==> config.mk <==
export PLATFORM = asap7
export DESIGN_NAME = mult_div_seq
export DESIGN_NICKNAME = d
export VERILOG_FILES = /design/src/rtl/mult_div_seq.sv
export SDC_FILE = /design/constraint.sdc
export NUM_CORES = 1
export LEC_CHECK = 0
export ABC_AREA = 1
export ABC_CLOCK_PERIOD_IN_PS = 630
export BUFFER_PORTS_ARGS = -buffer_cell BUFx2_ASAP7_75t_R
export CORE_ASPECT_RATIO = 0.6
export CORE_MARGIN = 1.5
export CORE_UTILIZATION = 35
export CORNER = WC
export DETAILED_ROUTE_END_ITERATION = 10
export HOLD_SLACK_MARGIN = 3.0
export PLACE_DENSITY = 0.51
export SLEW_MARGIN = 20
export SYNTH_ARGS = -nofsm -noshare
export SYNTH_HDL_FRONTEND = slang
export SYNTH_SLANG_ARGS = --single-unit
export TNS_END_PERCENT = 20
==> constraint.sdc <==
# times in ps, capacitances in fF
create_clock -name clk -period 630 [get_ports clk]
set_input_delay 126 -clock clk [delete_from_list [all_inputs] [get_ports clk]]
set_output_delay 126 -clock clk [all_outputs]
set_load 0.5 [all_outputs]
==> src/rtl/mult_div_seq.sv <==
// Iterative signed multiply / restoring divide for the multi-cycle datapath.
// Optional MULT_DIV_EARLY_EXIT_EN: multiply stops once the remaining multiplier bits are zero.
//
// state | meaning
// IDLE  | waiting for MultCtrl/DivCtrl
// MULT  | one shift-add step per cycle
// DIV   | one restoring step per cycle
// FIX   | apply recorded signs, register Hi/Lo
// DONE  | one-cycle done; HiLoWrite or DivZero
module mult_div_seq #(
  parameter int WIDTH = 32,
  parameter int CNT_W = 6
) (
  input  logic             clk,
  input  logic             reset,
  input  logic             MultCtrl,
  input  logic             DivCtrl,
  input  logic [WIDTH-1:0] A,
  input  logic [WIDTH-1:0] B,
  output logic             busy,
  output logic             done,
  output logic             DivZero,
  output logic             HiLoWrite,
  output logic [WIDTH-1:0] Hi,
  output logic [WIDTH-1:0] Lo
);

  typedef enum logic [2:0] {S_IDLE, S_MULT, S_DIV, S_FIX, S_DONE} state_t;

  state_t state, state_nxt;

  logic [CNT_W-1:0]   cnt;
  logic [2*WIDTH-1:0] prod, mcand, prod_neg;
  logic [WIDTH-1:0]   mplier, quo, rem, dvsr, quo_neg, rem_neg;
  logic [WIDTH:0]     div_shift, div_diff;
  logic               div_fits;
  logic               sign_p, sign_q, sign_r, is_div, div_zero;
  logic               last_iter, mult_last;

  function automatic logic [WIDTH-1:0] mag(input logic [WIDTH-1:0] v);
    return v[WIDTH-1] ? (~v) + WIDTH'(1) : v;
  endfunction

  assign last_iter = (cnt == CNT_W'(WIDTH-1));

`ifdef MULT_DIV_EARLY_EXIT_EN
  assign mult_last = last_iter || (mplier[WIDTH-1:1] == '0);
`else
  assign mult_last = last_iter;
`endif

  // Remainder is always below the divisor, so the shifted value fits in WIDTH+1 bits.
  assign div_shift = {rem, quo[WIDTH-1]};
  assign div_diff  = div_shift - {1'b0, dvsr};
  assign div_fits  = (div_shift >= {1'b0, dvsr});

  assign prod_neg = (~prod) + (2*WIDTH)'(1);
  assign quo_neg  = (~quo) + WIDTH'(1);
  assign rem_neg  = (~rem) + WIDTH'(1);

  always_ff @(posedge clk or negedge reset) begin
    if (!reset) state <= S_IDLE;
    else        state <= state_nxt;
  end

  always_comb begin
    state_nxt = state;
    busy      = 1'b0;
    done      = 1'b0;
    DivZero   = 1'b0;
    HiLoWrite = 1'b0;
    case (state)
      S_IDLE: begin
        if (MultCtrl)     state_nxt = S_MULT;
        else if (DivCtrl) state_nxt = (B == '0) ? S_DONE : S_DIV;
      end
      S_MULT: begin
        busy = 1'b1;
        if (mult_last) state_nxt = S_FIX;
      end
      S_DIV: begin
        busy = 1'b1;
        if (last_iter) state_nxt = S_FIX;
      end
      S_FIX: begin
        busy      = 1'b1;
        state_nxt = S_DONE;
      end
      S_DONE: begin
        done      = 1'b1;
        DivZero   = div_zero;
        HiLoWrite = !div_zero;
        state_nxt = S_IDLE;
      end
      default: state_nxt = S_IDLE;
    endcase
  end

  always_ff @(posedge clk or negedge reset) begin
    if (!reset) begin
      cnt      <= '0;
      prod     <= '0;
      mcand    <= '0;
      mplier   <= '0;
      quo      <= '0;
      rem      <= '0;
      dvsr     <= '0;
      sign_p   <= 1'b0;
      sign_q   <= 1'b0;
      sign_r   <= 1'b0;
      is_div   <= 1'b0;
      div_zero <= 1'b0;
      Hi       <= '0;
      Lo       <= '0;
    end else begin
      case (state)
        S_IDLE: begin
          cnt <= '0;
          if (MultCtrl) begin
            is_div   <= 1'b0;
            div_zero <= 1'b0;
            prod     <= '0;
            mcand    <= {{WIDTH{1'b0}}, mag(A)};
            mplier   <= mag(B);
            sign_p   <= A[WIDTH-1] ^ B[WIDTH-1];
          end else if (DivCtrl) begin
            is_div   <= 1'b1;
            div_zero <= (B == '0);
            rem      <= '0;
            quo      <= mag(A);
            dvsr     <= mag(B);
            sign_q   <= A[WIDTH-1] ^ B[WIDTH-1];
            sign_r   <= A[WIDTH-1];
          end
        end
        S_MULT: begin
          if (mplier[0]) prod <= prod + mcand;
          mcand  <= mcand << 1;
          mplier <= mplier >> 1;
          cnt    <= cnt + CNT_W'(1);
        end
        S_DIV: begin
          rem <= div_fits ? div_diff[WIDTH-1:0] : div_shift[WIDTH-1:0];
          quo <= {quo[WIDTH-2:0], div_fits};
          cnt <= cnt + CNT_W'(1);
        end
        S_FIX: begin
          if (is_div) begin
            Hi <= sign_r ? rem_neg : rem;
            Lo <= sign_q ? quo_neg : quo;
          end else begin
            {Hi, Lo} <= sign_p ? prod_neg : prod;
          end
        end
        default: ;
      endcase
    end
  end

endmodule

==> results of run 1 <==
[synthesized netlist by cell type (91+ instances only)]
library cell	n
OA21x2	95
NOR2x1	405
OAI21x1	328
AND2x2	237
XNOR2x2	91
INVx1	592
AO21x1	275
NAND2x1	337
DFFASRHQNx1	334
AND3x1	100
AOI21x1	298
BUFx2	185
XOR2x2	118
[what timing repair did]
action	in CTS	in global routing
setup buffers	0	1
resized for setup	1	2
endpoints found under the setup margin	3	15
pin swaps	0	2
[cell type report]
type	count	area, um^2	area share
Multi-Input combinational cell	2732	293	0.582
Sequential cell	334	127	0.252
Inverter	598	26.5	0.0526
Timing Repair Buffer	302	24.4	0.0486
Tie cell	334	14.6	0.0290
Clock buffer	27	9.74	0.0194
Tap cell	258	7.52	0.0149
Clock inverter	9	1.05	0.00209
[flip-flops by register name (all words and copies together), names as in the netlist]
name      cells
quo          32
dvsr         32
Hi           32
prod         64
mcand        64
rem          32
Lo           32
is_div        1
sign_q        1
state         3
mplier       32
cnt           6
div_zero      1
sign_p        1
sign_r        1
[power groups by stage]
stage,registers [mW],clock network [mW],logic [mW]
global placement,0.917,0,3.22
CTS,0.909,0.481,3.23
global route,0.923,0.498,3.41
finish,0.911,0.478,3.27
floorplan,0.869,0,2.68
detailed placement,0.916,0,3.22
[layer usage]
| metal | vias to the layer above | wire, um | GRT usage |
|---|---|---|---|
| M7 | - | 0 | 0 |
| M6 | 0 | 0 | 0 |
| M5 | 2 | 239 | 0.0100 |
| M4 | 176 | 2300 | 0.0560 |
| M3 | 2745 | 5800 | 0.176 |
| M2 | 21800 | 7180 | 0.328 |
| M1 | 13200 | - | - |
[final timing paths]
path / cells after the start / from / slack, ps / endpoint
setup / recovery: 12 / prod[0] / 19 / prod[62]
setup reg to reg: 12 / prod[0] / 19 / prod[62]
max in group asynchronous: 2 / reset / 396 / mcand[62]
hold / removal: 1 / reset / 20 / prod[11]
min in group clk: 2 / B[0] / 54 / dvsr[0]
hold reg to reg: 1 / Lo[11] / 84 / Lo[11]
[logic make-up (layout without fill, tap and decap cells)]
family                     Yosys count  in the layout  synth area share
buffers and inverters              807            936            0.0925
AOI/OAI and AO/OA                 1191           1191             0.289
DFF                                334            334             0.274
other                                1            334         0.0000947
adders and majority gates           30             30           0.00883
and+or+nand+nor                   1294           1294             0.260
xor gates and xnor gates           217            217            0.0756
==> qor.yml, run 1 <==
die_h_um: 31.1
cts_max_level: 1
dp.cells: 4551
row_count: 103
final_cell_count_no_fill: 4594
worst-path-buf-inv: 2
cts_tree: "built"
powerDensity_nw_per_um2: 9260
finalSetupViolations: 0
cpLargestDelayFamily: "compound AO/OA/AOI/OAI gates"
synth_warnings: 1
die-area_um2: 1550
worst_clock_skew_ps: 11.9
nets: 4393
wl_per_cell_um: 3.38
max_freq_mhz: 1640
dr_total_vias: 37900
antenna_cells: 0
swShare: 0.502
end_kind: "register"
final_util: 0.386
p_leak_nw: 5280
p_clk_frac: 0.102
mostFrequentLayoutCells: "585 x INVx1, 404 x NOR2x1, 336 x NAND2x1"
initial_utilization: 0.355
ys_seq_area_frac: 0.274
synthCells: 3874
clock-sinks: 334
preCtsSetupSlack_ps: 6.28
grt_pass1_vias: 30400
rsz0062_at_grt: "yes"
startpoint_type: "register"
path_clk_slew_ps: 23
ys_async_sr_fraction: 1.00
wl_um: 15500
post_dp_cell_area_um2: 491
synth-seq-cells: 334
ys_types: 45
grt_max_degree: 63
drtPass1Iterations: 4
postSynthAreaPerCell_um2: 0.119
finalCritPeriodShare: 0.970
fin_tns_setup_ps: 0
core_area_um2: 1300
pwr-share-seq: 0.195
n_fill_cell: 6762
area_delta_synth_final_pct: 8.91
place_hpwl_um: 12800
synth.largest_area_cell: "DFFASRHQNx1"
max_cap_violations: 0
yosysTopAreaCellShare: 0.274
drt_iter0_drc: 749
drive_gt1_frac: 0.225
synth.area.top_cells: "DFFASRHQNx1 27%, OAI21x1 8.3%, NOR2x1 7.7%"
cts-root-buf: "BUFx16f"
required_ps: 708
hold_slack_ps: 20.0
outcome: "finished clean"
clkLatencyLatePin_ps: 118
overflow: 0
worstHoldPathType: "in2async"
cts_buffers: 21
crit_slowest_cell: "DFFASRHQNx1"
finalWorstSetupSlack_ps: 18.9
synth_flop_cell: "DFFASRHQNx1"
cts_buffer_depth: 3
cpPeakStageDelay_ps: 109
cts_hold_repair.buffers: 0
ios: 136
comb_power_share: 0.702
drc: 0
power_switching_mw: 2.34
tightest_slew_ps: 267
path_class: "reg2reg"
peakVddDrop_mv: 3.45
final_common_cell: "INVx1"
crit_chain: "INVx1 > NAND2x1 > INVx1 > FAx1 > OAI21x1 > AOI21x1 > OAI21x1 > NAND2x1 > NAND2x1 > AOI21x1 > AND2x2 > OAI21x1"
syn_area_um2: 462
intPower_mw: 2.31
grt_pass1_wl_um: 21400
gp_congestion: 0.635
die_w_um: 49.9
finalHoldViolCount: 0
timing.slew.headroom: 0.165
port_buffers: 135
vias_per_cell: 8.26
cp_max_fo: 5
total_power_mw: 4.66
final_area_um2: 503
grt_usage: 0.115
period_needed_ps: 611
maxSlewViolCount: 0
ant_nets: 0
worstPathArrival_ps: 689
Power figures use the tool's default switching activity.
==> inputs of run 2 (changes only) <==
--- a/config.mk
+++ b/config.mk
@@ -5,7 +5,6 @@
 export SDC_FILE = /design/constraint.sdc
 export NUM_CORES = 1
 export LEC_CHECK = 0
-export ABC_AREA = 1
 export ABC_CLOCK_PERIOD_IN_PS = 630
 export BUFFER_PORTS_ARGS = -buffer_cell BUFx2_ASAP7_75t_R
 export CORE_ASPECT_RATIO = 0.6
==> run 2 against run 1 <==
- the flow now finishes with violations (setup timing)
- first-iteration DRC count is 24% higher
- non-clock buffer count is 386 higher
- worst setup slack worse by 92 ps
- critical path depth stayed put
- routed wire length is 13% lower
- sequential power is 8.0% higher
- total power is 1.1% higher
- clock power is 2% lower
- clock skew is 2.8 ps higher
- cell count is 7.9% lower
- register-to-register slack worse by 92 ps
==> qor.yml, run 2 <==
end_kind: "register"
cts_max_level: 1
drive_gt1_frac: 0.426
die-area_um2: 1440
initial_utilization: 0.354
mostFrequentLayoutCells: "568 x BUFx2, 368 x AO21x1, 334 x DFFASRHQNx1, 334 x TIEHIx1, 229 x XNOR2x2"
largestRegisters: "mcand x64, prod x64"
place_hpwl_um: 10800
violations: "setup timing"
reg2regPathDepth: 12
power_switching_mw: 2.04
cts-root-buf: "BUFx16f"
powerDensity_nw_per_um2: 9580
synth_most_common_cell: "AO21x1"
synth_flop_cell: "DFFASRHQNx1"
peakVddDrop_mv: 3.64
cpPeakStageDelay_ps: 98
max_cap_violations: 0
max_freq_mhz: 1420
dr_total_vias: 35100
worstHoldPathType: "in2async"
worstPathArrival_ps: 783
ys_types: 45
maxSlewViolCount: 0
p_clk_frac: 0.100
final_common_cell: "BUFx2"
finalSetupViolations: 100
r2r_end: "prod[60]"
gp_congestion: 0.609
vias_per_cell: 8.30
period_needed_ps: 703
path_clk_slew_ps: 26
required_ps: 710
cts_buffers: 21
crit_slowest_cell: "DFFASRHQNx1"
cts_buffer_depth: 3
ant_nets: 0
cts_hold_repair.buffers: 0
comb_power_share: 0.692
n_fill_cell: 6307
yosysTopAreaCellShare: 0.298
p_leak_nw: 5670
synth-seq-cells: 334
cp-startpoint: "prod[0]"
rsz0062_at_grt: "yes"
final_util: 0.410
overflow: 0
total_power_mw: 4.71
grt_pass1_vias: 29300
port_buffers: 135
intPower_mw: 2.66
finalHoldViolCount: 0
synth.area.top_cells: "DFFASRHQNx1 30%, XNOR2x2 8.6%, AO21x1 7.7%"
die_h_um: 30.0
synth_warnings: 1
timing.slew.headroom: 0.255
drc: 0
synthCells: 3231
worst-path-buf-inv: 0
crit_chain: "NOR2x1 > FAx1 > OA211x2 > OR3x1 > OA221x2 > OA221x2 > OA21x2 > OA31x2 > OA21x2 > XOR2x2 > AND3x1 > AO21x1"
r2r_slack_ps: -73
grt_pass1_wl_um: 19200
drtPass1Iterations: 4
row_count: 99
outcome: "finished, violations left"
postSynthAreaPerCell_um2: 0.132
antenna_cells: 0
worst_clock_skew_ps: 14.7
ys_top_cells_by_count: "375 x AO21x1, 334 x DFFASRHQNx1, 298 x BUFx2"
tightest_slew_ps: 239
synth.largest_area_cell: "DFFASRHQNx1"
cpLargestDelayFamily: "compound AO/OA/AOI/OAI gates"
clock-sinks: 334
r2r_start: "prod[0]"
swShare: 0.433
grt_max_degree: 73
drt_iter0_drc: 929
wl_um: 13500
pwr-share-seq: 0.209
grt_usage: 0.109
clkLatencyLatePin_ps: 118
die_w_um: 48.0
ys_seq_area_frac: 0.298
startpoint_type: "register"
finalCritPeriodShare: 1.12
seq_area_um2: 127
syn_area_um2: 425
area_delta_synth_final_pct: 15.7
wl_per_cell_um: 3.19
core_area_um2: 1200
multi_input_area_um2: 269
cp_max_fo: 3
ios: 136
cts_tree: "built"
finalWorstSetupSlack_ps: -73.1
nets: 4045
ys_async_sr_fraction: 1.00
path_class: "reg2reg"
## run 2: cell count changes after synthesis, moves of 100 or more
cell / delta
OAI21x1: -163
AO21x1: +100
XNOR2x2: +138
AOI21x1: -225
BUFx2: +113
NAND2x1: -176
NOR2x1: -351
INVx1: -381
## run 2: layout make-up
type                    instances  share of cell area
clock buffers                  26              0.0197
clock inverters                 7             0.00187
inverters                     211              0.0189
multi-input cells            2385               0.546
flip-flops and latches        334               0.257
well taps                     248              0.0147
tie cells                     334              0.0297
repair buffers                688               0.111
## run 2: how the worst max path moves through the flow
stage	to	slack (ps)	cells after the start
final	prod[60]	-73	12
after global routing	prod[60]	-94	12
after CTS	prod[60]	-86	12
after detailed placement	div_zero	-137	11
after global placement	div_zero	-135	11
after floorplan	state[2]	-140	10
## run 2: logic make-up (layout without fill, tap and decap cells)
| group | count (synthesis) | in the layout | synth area share |
|---|---|---|---|
| AOI/OAI and AO/OA | 1099 | 1099 | 0.290 |
| and+or+nand+nor | 873 | 873 | 0.187 |
| buffers and inverters | 511 | 932 | 0.0733 |
| xor gates and xnor gates | 355 | 355 | 0.134 |
| DFF | 334 | 334 | 0.298 |
| adders and majority gates | 58 | 58 | 0.0182 |
| other | 1 | 334 | 0.000103 |
## run 2: metal layers
layer	track usage	vias to the layer above	wire length [um]
M1	-	12500	-
M2	0.304	20300	6250
M3	0.187	2100	5620
M4	0.0324	193	1430
M5	0.0101	2	194
M6	0.00108	0	14
M7	0	-	0
## run 2: stage by stage
stage                     hold slack (ps)  setup WS, ps  instances  setup TNS (ps)  area [um^2]
final                                21.5         -73.1       4233           -2445          492
after global routing                 16.1         -94.1       4233           -3834          492
after CTS                            16.9         -85.7       4227           -2177          491
after detailed placement             81.9          -137       4188           -7310          479
after global placement               81.0          -135       4188           -6925          479
after floorplan                      78.8          -140       3564           -3563          441
## run 2: power groups by stage
stage	Clock, mW	Sequential [mW]	Combinational (mW)
floorplan	0	0.915	2.56
global placement	0	0.993	3.21
detailed placement	0	0.992	3.22
CTS	0.474	0.983	3.24
global route	0.490	0.999	3.40
finish	0.470	0.984	3.26
## run 2: timing repair
item,4_1_cts,5_1_grt
pin swaps,54,36
setup buffers,6,4
setup endpoints to repair,102,126
gates resized for setup,23,14
cloned,0,0
==> inputs of run 3 (changes only) <==
--- a/config.mk
+++ b/config.mk
@@ -9,11 +9,11 @@
 export BUFFER_PORTS_ARGS = -buffer_cell BUFx2_ASAP7_75t_R
 export CORE_ASPECT_RATIO = 0.6
 export CORE_MARGIN = 1.5
-export CORE_UTILIZATION = 35
+export CORE_UTILIZATION = 51
 export CORNER = WC
 export DETAILED_ROUTE_END_ITERATION = 10
 export HOLD_SLACK_MARGIN = 3.0
-export PLACE_DENSITY = 0.51
+export PLACE_DENSITY = 0.69
 export SLEW_MARGIN = 20
 export SYNTH_ARGS = -nofsm -noshare
 export SYNTH_HDL_FRONTEND = slang
==> run 3 against run 2 <==
- the flow still finishes with violations (setup timing)
- via count rose by 2.7%
- combinational power is 2% lower
- sequential share of layout area rose by 0.43 points
- clock power decreased by 17%
- maximum frequency is 1.2% lower
- cell count decreased by 2.1%
- largest cell class unchanged
- routed wire length is 6.5% lower
- critical endpoint unchanged
- largest power group unchanged
==> qor.yml, run 3 (same netlist as run 2, synthesis figures left out) <==
cts_max_level: 1
total_power_mw: 4.59
antenna_cells: 0
rsz0062_at_grt: "yes"
initial_utilization: 0.515
pwr-share-seq: 0.215
outcome: "finished, violations left"
final_cell_count_no_fill: 4146
grt_usage: 0.142
preCtsSetupSlack_ps: -139
core_area_um2: 825
max_cap_violations: 0
grt_pass1_vias: 30100
drc: 0
gp_congestion: 0.672
overflow: 0
path_clk_slew_ps: 24
place_hpwl_um: 10100
finalSetupViolations: 98
final_common_cell: "BUFx2"
path_class: "reg2reg"
peakVddDrop_mv: 4.21
finalWorstSetupSlack_ps: -81.8
powerDensity_nw_per_um2: 9490
area_delta_synth_final_pct: 13.8
vias_per_cell: 8.70
intPower_mw: 2.56
finalCritPeriodShare: 1.13
wl_um: 12600
die-area_um2: 1020
worst_clock_skew_ps: 14.3
cts_tree: "built"
max_freq_mhz: 1400
row_count: 82
fin_tns_setup_ps: -2833
timing.slew.headroom: 0.196
mostFrequentLayoutCells: "549 x BUFx2, 367 x AO21x1, 334 x DFFASRHQNx1, 334 x TIEHIx1, 229 x XNOR2x2"
die_w_um: 40.3
p_clk_frac: 0.085
die_h_um: 25.4
wl_per_cell_um: 3.05
clock-sinks: 334
dr_total_vias: 36100
routed-wl-m4_um: 2200
drt_iter0_drc: 1057
end_kind: "register"
drtPass1Iterations: 4
clkLatencyLatePin_ps: 138
cts-root-buf: "BUFx8"
ios: 136
ant_nets: 0
tightest_slew_ps: 257
cts_buffers: 20
port_buffers: 135
power_switching_mw: 2.02
period_needed_ps: 712
comb_power_share: 0.700
cp_max_fo: 3
cts_buffer_depth: 3
required_ps: 728
wl_m2_um: 4690
dp.cells: 4106
largestRegisters: "mcand x64, prod x64"
m3WireLength_um: 5470
final_util: 0.587
p_leak_nw: 5520
violations: "setup timing"
startpoint_type: "register"
worstPathArrival_ps: 810
nets: 3997
worstHoldPathType: "in2async"
grt_pass1_wl_um: 18200
swShare: 0.441
maxSlewViolCount: 0
grt_max_degree: 74
finalHoldViolCount: 0
drive_gt1_frac: 0.419
-- run 3: per-layer routing --
metal | vias up | GRT usage | part of all wire
M1 | 12400 | - | -
M2 | 20000 | 0.370 | 0.37
M3 | 3432 | 0.254 | 0.43
M4 | 247 | 0.0586 | 0.17
M5 | 0 | 0.0188 | 0.022
M6 | 0 | 0 | 0
M7 | - | 0 | 0
-- run 3: what timing repair did --
action / CTS / global route
hold buffers: 0 / 1
setup buffers: 1 / 3
gates resized for setup: 26 / 18
cloned: 0 / 0
endpoints found under the setup margin: 101 / 111
pin swaps: 35 / 31
hold endpoints to repair: 0 / 14
-- run 3: final timing paths --
kind	startpoint	endpoint	slack (ps)	cells after the start
worst max-delay path	prod[0]	prod[60]	-82	12
worst min-delay path	reset	Hi[24]	31	2
min in group clk	B[30]	mplier[31]	33	3
worst max register to register	prod[0]	prod[60]	-82	12
worst min register to register	mplier[1]	mplier[1]	82	1
max in group asynchronous	reset	mplier[10]	405	3
-- run 3: worst max-delay path: stages (launching register included) --
cell and delay, ps:
DFFASRHQNx1 99, NOR2x1 29, FAx1 42, OA211x2 71, OR3x1 53, OA221x2 58
OA221x2 63, OA21x2 46, OA31x2 52, OA21x2 43, XOR2x2 52, AND3x1 36
AO21x1 24
-- run 3: power by group through the flow --
stage / Sequential [mW] / Clock [mW] / Combinational, mW
2_1_floorplan: 0.915 / 0 / 2.56
3_3_place_gp: 0.985 / 0 / 3.11
3_5_place_dp: 0.990 / 0 / 3.15
4_1_cts: 0.981 / 0.391 / 3.16
5_1_grt: 0.999 / 0.407 / 3.32
6_report: 0.987 / 0.391 / 3.21
-- run 3: layout make-up --
cell class / instances / area (um^2)
well taps: 206 / 6.01
inverters: 211 / 9.27
fillers: 4438 / 341
multi-input cells: 2385 / 269
flip-flops and latches: 334 / 127
tie cells: 334 / 14.6
clock inverters: 8 / 0.729
repair buffers: 641 / 50.3
clock buffers: 27 / 7.46
-- run 3: stage by stage --
step / cell area, um^2 / hold slack, ps
floorplan: 441 / 78.8
detailed placement: 474 / 82.0
global placement: 474 / 81.4
global route: 484 / 25.3
finish: 484 / 30.8
CTS: 483 / 4.11
